$ cat src/rtl/bram18_wide_writer.sv
`default_nettype none
// bram18_wide_writer: serializes one masked 72-bit word into 18-bit writes on BRAM port A.
// Lane k of a word at S_ADDR is written to S_ADDR + k*BASE_ADDRESS (mod 2^ADDR_WIDTH).
module bram18_wide_writer #(
  parameter int DATA_WIDTH_A = 18,
  parameter int LANES        = 4,
  parameter int ADDR_WIDTH   = 11,
  parameter int BASE_ADDRESS = 512,
  parameter int CNT_WIDTH    = 16
) (
  input  logic                          CLK,
  input  logic                          RST,
  input  logic [LANES*DATA_WIDTH_A-1:0] S_DATA,
  input  logic [ADDR_WIDTH-3:0]         S_ADDR,
  input  logic [LANES-1:0]              S_MASK,
  input  logic                          S_VALID,
  output logic                          S_READY,
  output logic [DATA_WIDTH_A-1:0]       DIN_A,
  output logic [ADDR_WIDTH-1:0]         ADDR_A,
  output logic                          W_A,
  output logic                          EN_A,
  output logic                          DONE,
  output logic [CNT_WIDTH-1:0]          WORD_COUNT
);

  localparam int c_wide_w = LANES * DATA_WIDTH_A;
  localparam int c_lane_w = (LANES > 1) ? $clog2(LANES) : 1;
  localparam logic [ADDR_WIDTH-1:0] c_stride   = ADDR_WIDTH'(BASE_ADDRESS);
  localparam logic [LANES-1:0]      c_lane_one = LANES'(1);

  typedef enum logic [0:0] {
    IDLE  = 1'b0,
    WRITE = 1'b1
  } state_t;

  state_t                  r_state, w_state_next;
  logic [c_wide_w-1:0]     r_data, w_data_next;
  logic [ADDR_WIDTH-3:0]   r_addr, w_addr_next;
  logic [LANES-1:0]        r_pend, w_pend_next;
  logic                    r_wr, w_wr_next;
  logic                    w_ready_next, w_done_next;
  logic [DATA_WIDTH_A-1:0] w_din_next;
  logic [ADDR_WIDTH-1:0]   w_addr_a_next;
  logic [CNT_WIDTH-1:0]    w_count_next;
  logic                    w_issue;
  logic [c_wide_w-1:0]     w_src_data;
  logic [ADDR_WIDTH-3:0]   w_src_addr;
  logic [LANES-1:0]        w_src_mask;
  logic [c_lane_w-1:0]     w_lane;

  function automatic logic [c_lane_w-1:0] lowest_set(input logic [LANES-1:0] m);
    lowest_set = '0;
    for (int k = LANES - 1; k >= 0; k--) begin
      if (m[k]) lowest_set = c_lane_w'(k);
    end
  endfunction

  always_ff @(posedge CLK or posedge RST) begin
    if (RST) begin
      r_state    <= IDLE;
      r_data     <= '0;
      r_addr     <= '0;
      r_pend     <= '0;
      r_wr       <= 1'b0;
      S_READY    <= 1'b0;
      DIN_A      <= '0;
      ADDR_A     <= '0;
      DONE       <= 1'b0;
      WORD_COUNT <= '0;
    end else begin
      r_state    <= w_state_next;
      r_data     <= w_data_next;
      r_addr     <= w_addr_next;
      r_pend     <= w_pend_next;
      r_wr       <= w_wr_next;
      S_READY    <= w_ready_next;
      DIN_A      <= w_din_next;
      ADDR_A     <= w_addr_a_next;
      DONE       <= w_done_next;
      WORD_COUNT <= w_count_next;
    end
  end

  // The first lane is issued straight from the request inputs on the acceptance
  // edge so its write lands one edge later; r_pend holds lanes still to be issued.
  always_comb begin
    w_state_next  = r_state;
    w_data_next   = r_data;
    w_addr_next   = r_addr;
    w_pend_next   = r_pend;
    w_wr_next     = 1'b0;
    w_ready_next  = 1'b0;
    w_done_next   = 1'b0;
    w_din_next    = DIN_A;
    w_addr_a_next = ADDR_A;
    w_count_next  = WORD_COUNT;
    w_issue       = 1'b0;
    w_src_data    = r_data;
    w_src_addr    = r_addr;
    w_src_mask    = r_pend;

    case (r_state)
      IDLE: begin
        w_ready_next = 1'b1;
        if (S_VALID && S_READY) begin
          w_ready_next = 1'b0;
          w_state_next = WRITE;
          w_data_next  = S_DATA;
          w_addr_next  = S_ADDR;
          w_issue      = 1'b1;
          w_src_data   = S_DATA;
          w_src_addr   = S_ADDR;
          w_src_mask   = S_MASK;
        end
      end
      WRITE: begin
        if (r_pend == '0) begin
          w_state_next = IDLE;
          w_ready_next = 1'b1;
          w_done_next  = 1'b1;
          w_count_next = WORD_COUNT + CNT_WIDTH'(1);
        end else begin
          w_issue = 1'b1;
        end
      end
      default: w_state_next = IDLE;
    endcase

    w_lane = lowest_set(w_src_mask);
    if (w_issue) begin
      w_pend_next = w_src_mask & ~(c_lane_one << w_lane);
      if (w_src_mask != '0) begin
        w_wr_next     = 1'b1;
        w_din_next    = w_src_data[w_lane*DATA_WIDTH_A +: DATA_WIDTH_A];
        w_addr_a_next = {2'b00, w_src_addr} + c_stride * ADDR_WIDTH'(w_lane);
      end
    end
  end

  assign W_A  = r_wr;
  assign EN_A = r_wr;

endmodule
`default_nettype wire

$ cat config.mk
export PLATFORM = asap7
export DESIGN_NAME = bram18_wide_writer
export DESIGN_NICKNAME = d
export VERILOG_FILES = /design/src/rtl/bram18_wide_writer.sv
export SDC_FILE = /design/constraint.sdc
export NUM_CORES = 1
export LEC_CHECK = 0
export BUFFER_PORTS_ARGS = -buffer_cell BUFx2_ASAP7_75t_R
export CORE_AREA = 1 1 12.7 18.7
export CORNER = WC
export DETAILED_ROUTE_END_ITERATION = 8
export DIE_AREA = 0 0 13.7 19.7
export GPL_TIMING_DRIVEN = 0
export MAX_ROUTING_LAYER = M5
export PLACE_DENSITY_LB_ADDON = 0.25
export SLEW_MARGIN = 20
export SYNTH_ARGS = -nofsm -noshare
export SYNTH_HDL_FRONTEND = slang
export SYNTH_SLANG_ARGS = --single-unit
$ cat constraint.sdc
# times in ps, capacitances in fF
create_clock -name CLK -period 857 [get_ports CLK]
set_clock_uncertainty 10 [all_clocks]
set_input_delay 171.4 -clock CLK [delete_from_list [all_inputs] [get_ports CLK]]
set_output_delay 171.4 -clock CLK [all_outputs]
set_load 1 [all_outputs]
# --- Word-level counts from Yosys, hierarchy flattened ---
# Cells that the tools add are included.
op_classes:
  reduce_logical: 5
  bitwise_logic: 3
  mul: 1
  shifts: 2
  n_mux: 19
  add_sub_neg: 2
ops:
  columns: ["cell", "n"]
  rows:
  - ["72-bit two-way mux", 2]
  - ["72-bit by 8-bit variable part select with 18-bit output", 1]
  - ["9-bit two-way mux", 2]
  - ["16-bit by 1-bit adder with 16-bit output, second input constant", 1]
  - ["9-bit by 11-bit adder with 11-bit output", 1]
  - ["2-bit two-way mux", 4]
  - ["4-bit two-way mux", 2]
  - ["1-bit two-way mux", 7]
  - ["2-bit by 4-bit multiplier with 6-bit output, second input constant", 1]
  - ["4-bit AND", 1]
  - ["4-bit logical NOT", 1]
  - ["4-bit NOT", 1]
  - ["1-bit case mux with 2 select lines", 2]
  - ["2-bit AND reduction", 2]
  - ["4-bit nonzero test", 1]
  - ["1-bit by 2-bit << shifter with 4-bit output, first input constant", 1]
  - ["1-bit logical AND", 1]
  - ["1-bit NOT", 1]
totals:
  ff_bits: 134
  input_bits: 88
  word_cells: 42
  out_inout_bits: 49

# --- Depth between registers and ports, before layout ---
# Gate-level depths: netlist of the first run.
depth:
  ltp_word: 10
  depth_mapped: 10
  mapped_depth_nobuf: 6

# --- Least setup slack after synthesis of the first run ---
# OpenSTA, ideal clock, no wires.
synth_timing:
  path_type: "input -> register"
  from: "input S_VALID"
  to: "register DIN_A[17]"
  n_path_buf: 2
  path_slack_ps: 290.6
  arrival_ps: 520.6
  required_time_ps: 811.2
  setup_ps: 35.8
  path_stages: 8
  cell_sequence: "INVx1 -> OR3x1 -> BUFx6f -> AOI211x1 -> NAND2x2 -> BUFx6f -> OA21x2 -> OA222x2"
synth_between:
  elab_chain_cells: 9
  elab_cells_between_ends: 15
  classes_between: "mul (1); shift (1); mux (10); reduce/logical (3)"
synth_rtl:
  columns: ["item", "line", "rtl"]
  rows:
  - ["start: declaration", "16", "input logic S_VALID,"]
  - ["1-bit logical AND (*)", "105", "if (S_VALID && S_READY) begin"]
  - ["4-bit two-way mux", "105", null]
  - ["4-bit two-way mux", "102", "case (r_state)"]
  - ["2-bit two-way mux (4 in a row)", "54", "if (m[k]) lowest_set = c_lane_w'(k);"]
  - ["2-bit by 4-bit multiplier with 6-bit output", "134", "w_din_next = w_src_data[w_lane*DATA_WIDTH_A +: DATA_WIDTH_A];"]
  - ["72-bit by 8-bit variable part select with 18-bit output", "134", null]
  - ["end signal: assignment", "77", "DIN_A <= w_din_next;"]
  - ["end: declaration", "18", "output logic [DATA_WIDTH_A-1:0] DIN_A,"]
# Mark *: on every way between the ends. The rest lies on a longest branch, timed or not.
# A chain may end at the register's enable or synchronous reset.

# --- Final worst setup path of the first run ---
layout_timing:
  from: "register S_READY"
  to: "output S_READY"
layout_rtl:
  columns: ["item", "line", "rtl"]
  rows:
  - ["start: declaration", "17", "output logic S_READY,"]
  - ["start signal: assignment", "76", "S_READY <= w_ready_next;"]
# No word-level cell between the ends.

==> results of run 1 <==
## flip-flops by register name, indices dropped and copies added, names as in the netlist, 3 cells and up
register	count
ADDR_A	11
r_addr	9
r_pend	3
WORD_COUNT	16
r_data	72
DIN_A	18
## layout make-up
type	count	area share
Tie cell	133	0.0491
Buffer	46	0.0319
Multi-Input combinational cell	339	0.289
Clock buffer	22	0.0363
Clock inverter	10	0.00701
Timing Repair Buffer	140	0.0945
Sequential cell	133	0.425
Tap cell	130	0.0320
Inverter	92	0.0347
## placed cells by master, fill, tap and decap left out, types with 5 or more instances in the layout
master / n
OA222x2: 18
AND4x1: 40
OR3x1: 7
TIEHIx1: 133
NOR2x1: 52
AND3x1: 5
OA21x2: 45
XNOR2x2: 14
BUFx2: 173
BUFx10: 18
AO21x1: 122
OR2x2: 11
INVx3: 6
DFFASRHQNx1: 133
INVx1: 89
AND2x2: 5
BUFx6f: 5
## layer usage
layer | vias to the layer above | routed length [um] | part of all wire | global-route usage
M3 | 431 | 1090 | 0.51 | 0.210
M1 | 2515 | - | - | -
M6 | 0 | 0 | 0 | -
M7 | - | 0 | 0 | -
M2 | 3730 | 725 | 0.34 | 0.198
M4 | 94 | 212 | 0.099 | 0.0393
M5 | 0 | 121 | 0.056 | 0.0416
## kinds of logic (layout without fill, tap and decap cells)
kind of cell	count (synthesis)	in the layout
buffers and inverters	138	310
DFF	133	133
and+or+nand+nor	129	129
xor gates and xnor gates	14	14
AOI/OAI and AO/OA	196	196
other	1	133
## worst max-delay path by stage
| stage | start | endpoint | slack (ps) |
|---|---|---|---|
| final | S_READY | S_READY | 234 |
| after global routing | S_READY | S_READY | 214 |
| after CTS | S_READY | S_READY | 231 |
| after detailed placement | S_VALID | DIN_A[8] | 184 |
| after global placement | RST | r_data[37] | -168 |
| after floorplan | RST | ADDR_A[0] | 43 |
## through the flow
step / TNS (ps) / worst slack, ps / instance area, sq um
2_1_floorplan: 0 / 42.9 / 98.4
3_3_place_gp: -21078 / -168 / 112
3_5_place_dp: 0 / 184 / 113
4_1_cts: 0 / 231 / 119
5_1_grt: 0 / 214 / 119
6_report: 0 / 234 / 119
## where the power goes
group / total (mW) / switching (mW) / internal, mW
clock network: 0.144 / 0.0584 / 0.0854
logic: 0.402 / 0.193 / 0.209
registers: 0.263 / 0.0262 / 0.237
total: 0.810 / 0.277 / 0.532
==> impl_metrics.toml, run 1 <==
[status]
status = "finished clean"

[drt]
wl_mm = 2.15
ant_nets = 0
drc = 0
drt_iter0_markers = 144
num_vias = 6770
firstDrtPassIters = 3
vias_per_cell = 6.48
wire_per_inst_um = 2.06

[die]
start_util = 0.452
die_y_um = 19.7
ios = 137
chipWidth_um = 13.7
coreArea_sq_um = 205
rows = 65
die-area_sq_um = 270

[clocking]
cts_setup_buffers = 0
clkTransAtPathRegs_ps = 22
cts_root_buf = "BUFx4"
cts-hold-fix-buffers = 0
cts.sinks = 133
clk_path_buf_depth = 2
numCtsBuffers = 17
h-tree-depth = 4
clock_latency_ps = 126
cts_tree = "done"
cts_resized = 0

[setup_path]
r2r_end = "DIN_A[2]"
crit_buf_inv = 4
cp_num_cells = 4
critical_path.max_stage_delay_ps = 103
critPathRequiredTime_ps = 676
worstSetupPathType = "flip-flop to output pin"
crit_fanout = 10
path_cells = "INVx1 > BUFx2 > BUFx2 > BUFx2"
cpMostUsedCell = "BUFx2"
worstRegToRegCells = 9
crit_family = "buffers and inverters"
startpoint_type = "flip-flop"
regToRegSetupSlack_ps = 249
endpoint_kind = "output pin"
timing.rr.start = "r_state"
cp_data_arrival_time_ps = 442
cp_slowest_cell = "DFFASRHQNx1"

[logic_synthesis]
synth_compound_area_frac = 0.216
synth.distinct_cells = 30
ys_seq_area_frac = 0.544
synthAdderAreaFrac = 0
async_flop_share = 1.00
synth_ff_type = "DFFASRHQNx1"
synth_comb_area_leader = "compound AO/OA/AOI/OAI gates"
yosysWarnings = 1
synth_area_sq_um = 92.6
synth.area.top_cells = "DFFASRHQNx1 (54%), AO21x1 (12%), OA21x2 (5.0%)"
syn_inst = 611
synth.top_cell.area_share = 0.544
ys_ff_latch = 133
yosysTopAreaCell = "DFFASRHQNx1"
syn_area_per_cell_sq_um = 0.152
synth_common_cells = "DFFASRHQNx1 (133), AO21x1 (122), INVx1 (90), NOR2x1 (52), OA21x2 (45)"
synth.most_common_cell = "DFFASRHQNx1"
synthSimpleGateAreaFrac = 0.131
synth_xor_area_frac = 0.0242

[timing]
fin_crit_sh = 0.727
relSlewSlack = 0.291
fmax_mhz = 1600
rsz0062_at_grt = "false"
worst_pin_slew_ps = 227
period_minus_slack_ps = 623
final-max-slew-violation-count = 0
worst_hold_slack_ps = 55.6
finalSetupViolCount = 0
final_hold_viol_count = 0

[min_path]
hold_class = "input pin to asynchronous set/reset pin"

[global_routing]
grt_max_degree = 33
grt_overflow = 0
grt_use_total = 0.130
grt_pass1_vias = 6494
grt_first_pass_wirelength_mm = 3.35

[placement]
gp_congestion = 0.601
dp_cells = 1013
dpl.hpwl_mm = 1.64
port_buffers = 136

[layout]
areaGrowthSynthToFinish_pct = 28.0
ff_latch_area_sq_um = 50.4
fillers = 1115
multi_input_area_sq_um = 34.3
final_cells = 1045
antenna_cells = 0
final_core_util = 0.579
drive_gt1_frac = 0.345
nNetsFinal = 990

[power_and_ir_drop]
p_leak_nw = 1090
powerDensity_nw_per_um2 = 6830
vdd_drop_max_v = 0.00169
finalPower_mw = 0.810

[flow_run]
drv_cap = 0
Note: power is estimated with default switching activity, not from simulation.
==> run 2, diff against run 1 <==
==> constraint.sdc (replaced) <==
# times in ps, capacitances in fF
create_clock -name CLK -period 600 [get_ports CLK]
set_clock_uncertainty 10 [all_clocks]
set_input_delay 120 -clock CLK [delete_from_list [all_inputs] [get_ports CLK]]
set_output_delay 120 -clock CLK [all_outputs]
set_load 1 [all_outputs]
==> run 2 against run 1 <==
Against the previous run: critical path depth is 6 higher; final area is essentially flat; sequential power increased by 43%; register-to-register slack lost 230 ps; sequential share of layout area is essentially flat; global-route usage decreased by 0.14 points; combinational power grew 44%; sequential cell count did not move; non-clock buffer count up 2; worst hold slack got worse by 38 ps; clock-buffer cell count shrank 3; critical path type is now flip-flop to flip-flop; critical endpoint is now DIN_A[13]; largest cell class unchanged; largest power group unchanged.
==> impl_metrics.toml, run 2 (synthesized netlist as in run 1, its figures left out) <==
[clocking]
cts_resized = 0
cts.sinks = 133
clk_path_buf_depth = 2
cts_root_buf = "BUFx4"
numCtsBuffers = 17
clkTransAtPathRegs_ps = 24
clock_latency_ps = 124
h-tree-depth = 4
cts_tree = "done"

[die]
chipWidth_um = 13.7
start_util = 0.452
die_y_um = 19.7
rows = 65
ios = 137
die-area_sq_um = 270
coreArea_sq_um = 205

[global_routing]
grt_pass1_vias = 6544
busiest_layer = "M3"
grt_overflow = 0
grt_use_total = 0.129
m4_usage = 0.0335
use_m2 = 0.199
grt_max_degree = 39
use_m3 = 0.210
grt_first_pass_wirelength_mm = 3.34

[layout]
largest_reg_flops = 72
regMostFlops = "r_data"
ff_latch_area_sq_um = 50.4
drive_gt1_frac = 0.347
final_common_cell = "BUFx2"
nNetsFinal = 992
top_regs = "r_data: 72 flops, DIN_A: 18 flops, WORD_COUNT: 16 flops"
final_core_util = 0.579
fillers = 1124
mostFrequentLayoutCells = "BUFx2 (175), DFFASRHQNx1 (133), TIEHIx1 (133)"
multi_input_area_sq_um = 34.3
finalInstanceArea_sq_um = 119
antenna_cells = 0
areaGrowthSynthToFinish_pct = 28.0

[power_and_ir_drop]
p_leak_nw = 1080
powerDensity_nw_per_um2 = 9730
vdd_drop_max_v = 0.00234
finalPower_mw = 1.15

[timing]
final-max-slew-violation-count = 0
rsz0062_at_grt = "false"
fin_crit_sh = 0.972
worst_pin_slew_ps = 202
final_hold_viol_count = 0
finalSetupViolCount = 0
relSlewSlack = 0.368
fmax_mhz = 1710
fin_ws_ps = 16.6
period_minus_slack_ps = 583

[setup_path]
startpoint_type = "flip-flop"
cp_data_arrival_time_ps = 665
critPathLaunch = "r_state"
crit_fanout = 10
r2r_end = "DIN_A[13]"
endpoint_kind = "flip-flop"
worstSetupPathType = "flip-flop to flip-flop"
timing.rr.start = "r_state"
critPathRequiredTime_ps = 681
critPathCapture = "DIN_A[13]"
regToRegSetupSlack_ps = 17
worstRegToRegCells = 10

[placement]
gp_congestion = 0.604
dp_slack_ps = -24.0
port_buffers = 136
dpl.hpwl_mm = 1.63
post_dp_cell_area_sq_um = 113

[min_path]
hold_class = "input pin to flip-flop"

[drt]
drt_iter0_markers = 191
ant_nets = 0
num_vias = 6748
drc = 0
vias_per_cell = 6.45
firstDrtPassIters = 3
wl_mm = 2.14
wire_per_inst_um = 2.04

[status]
status = "finished clean"

[flow_run]
drv_cap = 0
## run 2: timing repair
action | CTS | global route
hold buffers | 0 | 1
endpoints found under the setup margin | 0 | 18
hold endpoints to repair | 0 | 8
setup buffers | 0 | 2
## run 2: per-stage QoR
stage / std cells / TNS (ps) / hold slack, ps
after floorplan: 743 / 0 / 70.2
after global placement: 1009 / -324 / 74.1
after detailed placement: 1012 / -396 / 74.1
after CTS: 1044 / 0 / 1.40
after global routing: 1047 / 0 / 10.3
final: 1047 / 0 / 17.6
## run 2: metal layers
layer  up-vias  wire, um
M4          91       199
M1        2519         -
M2        3730       730
M5           0       110
M7           -         0
M6           0         0
M3         408      1100
## run 2: worst min-delay path by stage
stage	slack (ps)	cells after the start	to	from
after global placement	74	1	ADDR_A[10]	ADDR_A[10]
after CTS	1	2	EN_A	RST
after global routing	10	2	r_addr[3]	S_ADDR[3]
after floorplan	70	1	ADDR_A[10]	ADDR_A[10]
after detailed placement	74	1	ADDR_A[10]	ADDR_A[10]
final	18	2	r_addr[5]	S_ADDR[5]
## run 2: critical path, cell delays in order (launching register included)
cell and delay (ps):
DFFASRHQNx1 89, BUFx6f 37, INVx3 17, OR3x1 46
BUFx6f 35, BUFx2 50, AOI21x1 30, AO221x1 38
BUFx2 53, BUFx2 73, OA222x2 63
## run 2: area by class of cell
cell class,count,share of cell area
buffer,46,0.0318
clock buffer,19,0.0318
clock inverter,13,0.0117
inverter,92,0.0349
multi-input combinational,339,0.289
sequential,133,0.425
tap,130,0.0320
tie,133,0.0491
timing repair buffer,142,0.0942
## run 2: report_power, final
group | leakage [nW] | switching [mW] | internal, mW
clock | 97.2 | 0.0894 | 0.112
combinational | 677 | 0.275 | 0.302
sequential | 310 | 0.0372 | 0.338
==> run 3, diff against run 2 <==
--- a/config.mk
+++ b/config.mk
@@ -13,6 +13,7 @@
 export GPL_TIMING_DRIVEN = 0
 export MAX_ROUTING_LAYER = M5
 export PLACE_DENSITY_LB_ADDON = 0.25
+export SKIP_CTS_REPAIR_TIMING = 1
 export SLEW_MARGIN = 20
 export SYNTH_ARGS = -nofsm -noshare
 export SYNTH_HDL_FRONTEND = slang
==> constraint.sdc (replaced) <==
# times in ps, capacitances in fF
create_clock -name CLK -period 690 [get_ports CLK]
set_clock_uncertainty 10 [all_clocks]
set_input_delay 138 -clock CLK [delete_from_list [all_inputs] [get_ports CLK]]
set_output_delay 138 -clock CLK [all_outputs]
set_load 1 [all_outputs]
==> run 3 against run 2 <==
Against the previous run: sequential power down 13%; global-route usage unchanged; critical path depth down 1.
==> impl_metrics.toml, run 3 (synthesized netlist as in run 1, its figures left out) <==
[status]
status = "finished clean"

[setup_path]
timing.rr.start = "r_state"
endpoint_kind = "flip-flop"
crit_fanout = 10
worstSetupPathType = "flip-flop to flip-flop"
critPathCapture = "DIN_A[9]"
critPathLaunch = "r_state"
r2r_end = "DIN_A[9]"
critPathRequiredTime_ps = 770
startpoint_type = "flip-flop"
worstRegToRegCells = 9
cp_data_arrival_time_ps = 674
regToRegSetupSlack_ps = 96

[power_and_ir_drop]
finalPower_mw = 1.00
powerDensity_nw_per_um2 = 8450
vdd_drop_max_v = 0.00203
p_clk_frac = 0.175
internal-power_mw = 0.651
power.share.sequential = 0.327
p_leak_nw = 1080
p_sw_mw = 0.348
switching_share = 0.348
power_frac_comb = 0.498

[die]
chipWidth_um = 13.7
die-area_sq_um = 270
ios = 137
rows = 65
start_util = 0.452
coreArea_sq_um = 205
die_y_um = 19.7

[flow_run]
drv_cap = 0

[global_routing]
use_m2 = 0.199
grt_pass1_vias = 6544
busiest_layer = "M3"
use_m3 = 0.210
m4_usage = 0.0335
grt_max_degree = 39
grt_first_pass_wirelength_mm = 3.34
grt_overflow = 0
grt_use_total = 0.129

[drt]
ant_nets = 0
wl_m3_mm = 1.09
firstDrtPassIters = 3
wire_per_inst_um = 2.04
drc = 0
vias_per_cell = 6.47
num_vias = 6753
wl_m2_um = 739
wl_mm = 2.13
drt_iter0_markers = 199
m4WireLength_um = 192

[layout]
final_cells = 1044
mostFrequentLayoutCells = "BUFx2 (173), DFFASRHQNx1 (133), TIEHIx1 (133)"
drive_gt1_frac = 0.345
top_regs = "r_data: 72 flops, DIN_A: 18 flops, WORD_COUNT: 16 flops"
areaGrowthSynthToFinish_pct = 27.7
final_common_cell = "BUFx2"
regMostFlops = "r_data"
finalInstanceArea_sq_um = 118
final_core_util = 0.578
fillers = 1125
antenna_cells = 0
largest_reg_flops = 72
nNetsFinal = 989

[timing]
final_hold_viol_count = 0
fmax_mhz = 1680
worst_pin_slew_ps = 204
relSlewSlack = 0.364
tns_ps = 0
fin_crit_sh = 0.861
final-max-slew-violation-count = 0
rsz0062_at_grt = "false"
finalSetupViolCount = 0
period_minus_slack_ps = 594

[placement]
dp_cells = 1012
dpl.hpwl_mm = 1.63
gp_congestion = 0.604
post_dp_cell_area_sq_um = 113
port_buffers = 136

[min_path]
hold_class = "input pin to asynchronous set/reset pin"

[clocking]
cts_tree = "done"
clock_latency_ps = 124
cts.sinks = 133
numCtsBuffers = 17
clk_path_buf_depth = 2
h-tree-depth = 4
clkTransAtPathRegs_ps = 24
cts_root_buf = "BUFx4"
run 3: metrics by stage:
step / hold WS, ps / setup slack [ps]
finish: 19.9 / 95.9
global route: 14.5 / 83.3
CTS: 19.4 / 96.3
detailed placement: 74.1 / 48.0
global placement: 74.1 / 52.6
floorplan: 70.2 / 157
run 3: per-layer routing:
metal	share of wire	up-vias
M1	-	2513
M2	0.35	3736
M3	0.51	414
M4	0.090	90
M5	0.052	0
M6	0	0
M7	0	-
run 3: worst max-delay path: stages, from the launching register on:
cell and delay [ps]:
DFFASRHQNx1 95, BUFx6f 40, INVx3 18, OR3x1 28, BUFx6f 33, AOI211x1 96, NAND2x2 95, BUFx6f 55
OA21x2 36, OA222x2 48
run 3: worst min-delay path by stage:
stage,startpoint,end,slack (ps),cells after the start
after CTS,RST,EN_A,19,2
after global placement,ADDR_A[10],ADDR_A[10],74,1
final,RST,EN_A,20,2
after detailed placement,ADDR_A[10],ADDR_A[10],74,1
after floorplan,ADDR_A[10],ADDR_A[10],70,1
after global routing,RST,EN_A,15,2
run 3: power groups by stage:
stage          Combinational (mW)  Sequential [mW]  Clock [mW]
5_1_grt                     0.523            0.331       0.183
2_1_floorplan               0.404            0.328           0
3_3_place_gp                0.491            0.330           0
4_1_cts                     0.498            0.327       0.177
3_5_place_dp                0.496            0.331           0
6_report                    0.498            0.327       0.175
run 3: final cells by class:
| class | count | area, sq um | area share |
|---|---|---|---|
| Timing Repair Buffer | 139 | 10.9 | 0.0920 |
| Buffer | 46 | 3.78 | 0.0319 |
| Tap cell | 130 | 3.79 | 0.0320 |
| Multi-Input combinational cell | 339 | 34.3 | 0.290 |
| Sequential cell | 133 | 50.4 | 0.426 |
| Clock inverter | 13 | 1.39 | 0.0117 |
| Clock buffer | 19 | 3.78 | 0.0319 |
| Tie cell | 133 | 5.82 | 0.0492 |
| Inverter | 92 | 4.14 | 0.0350 |
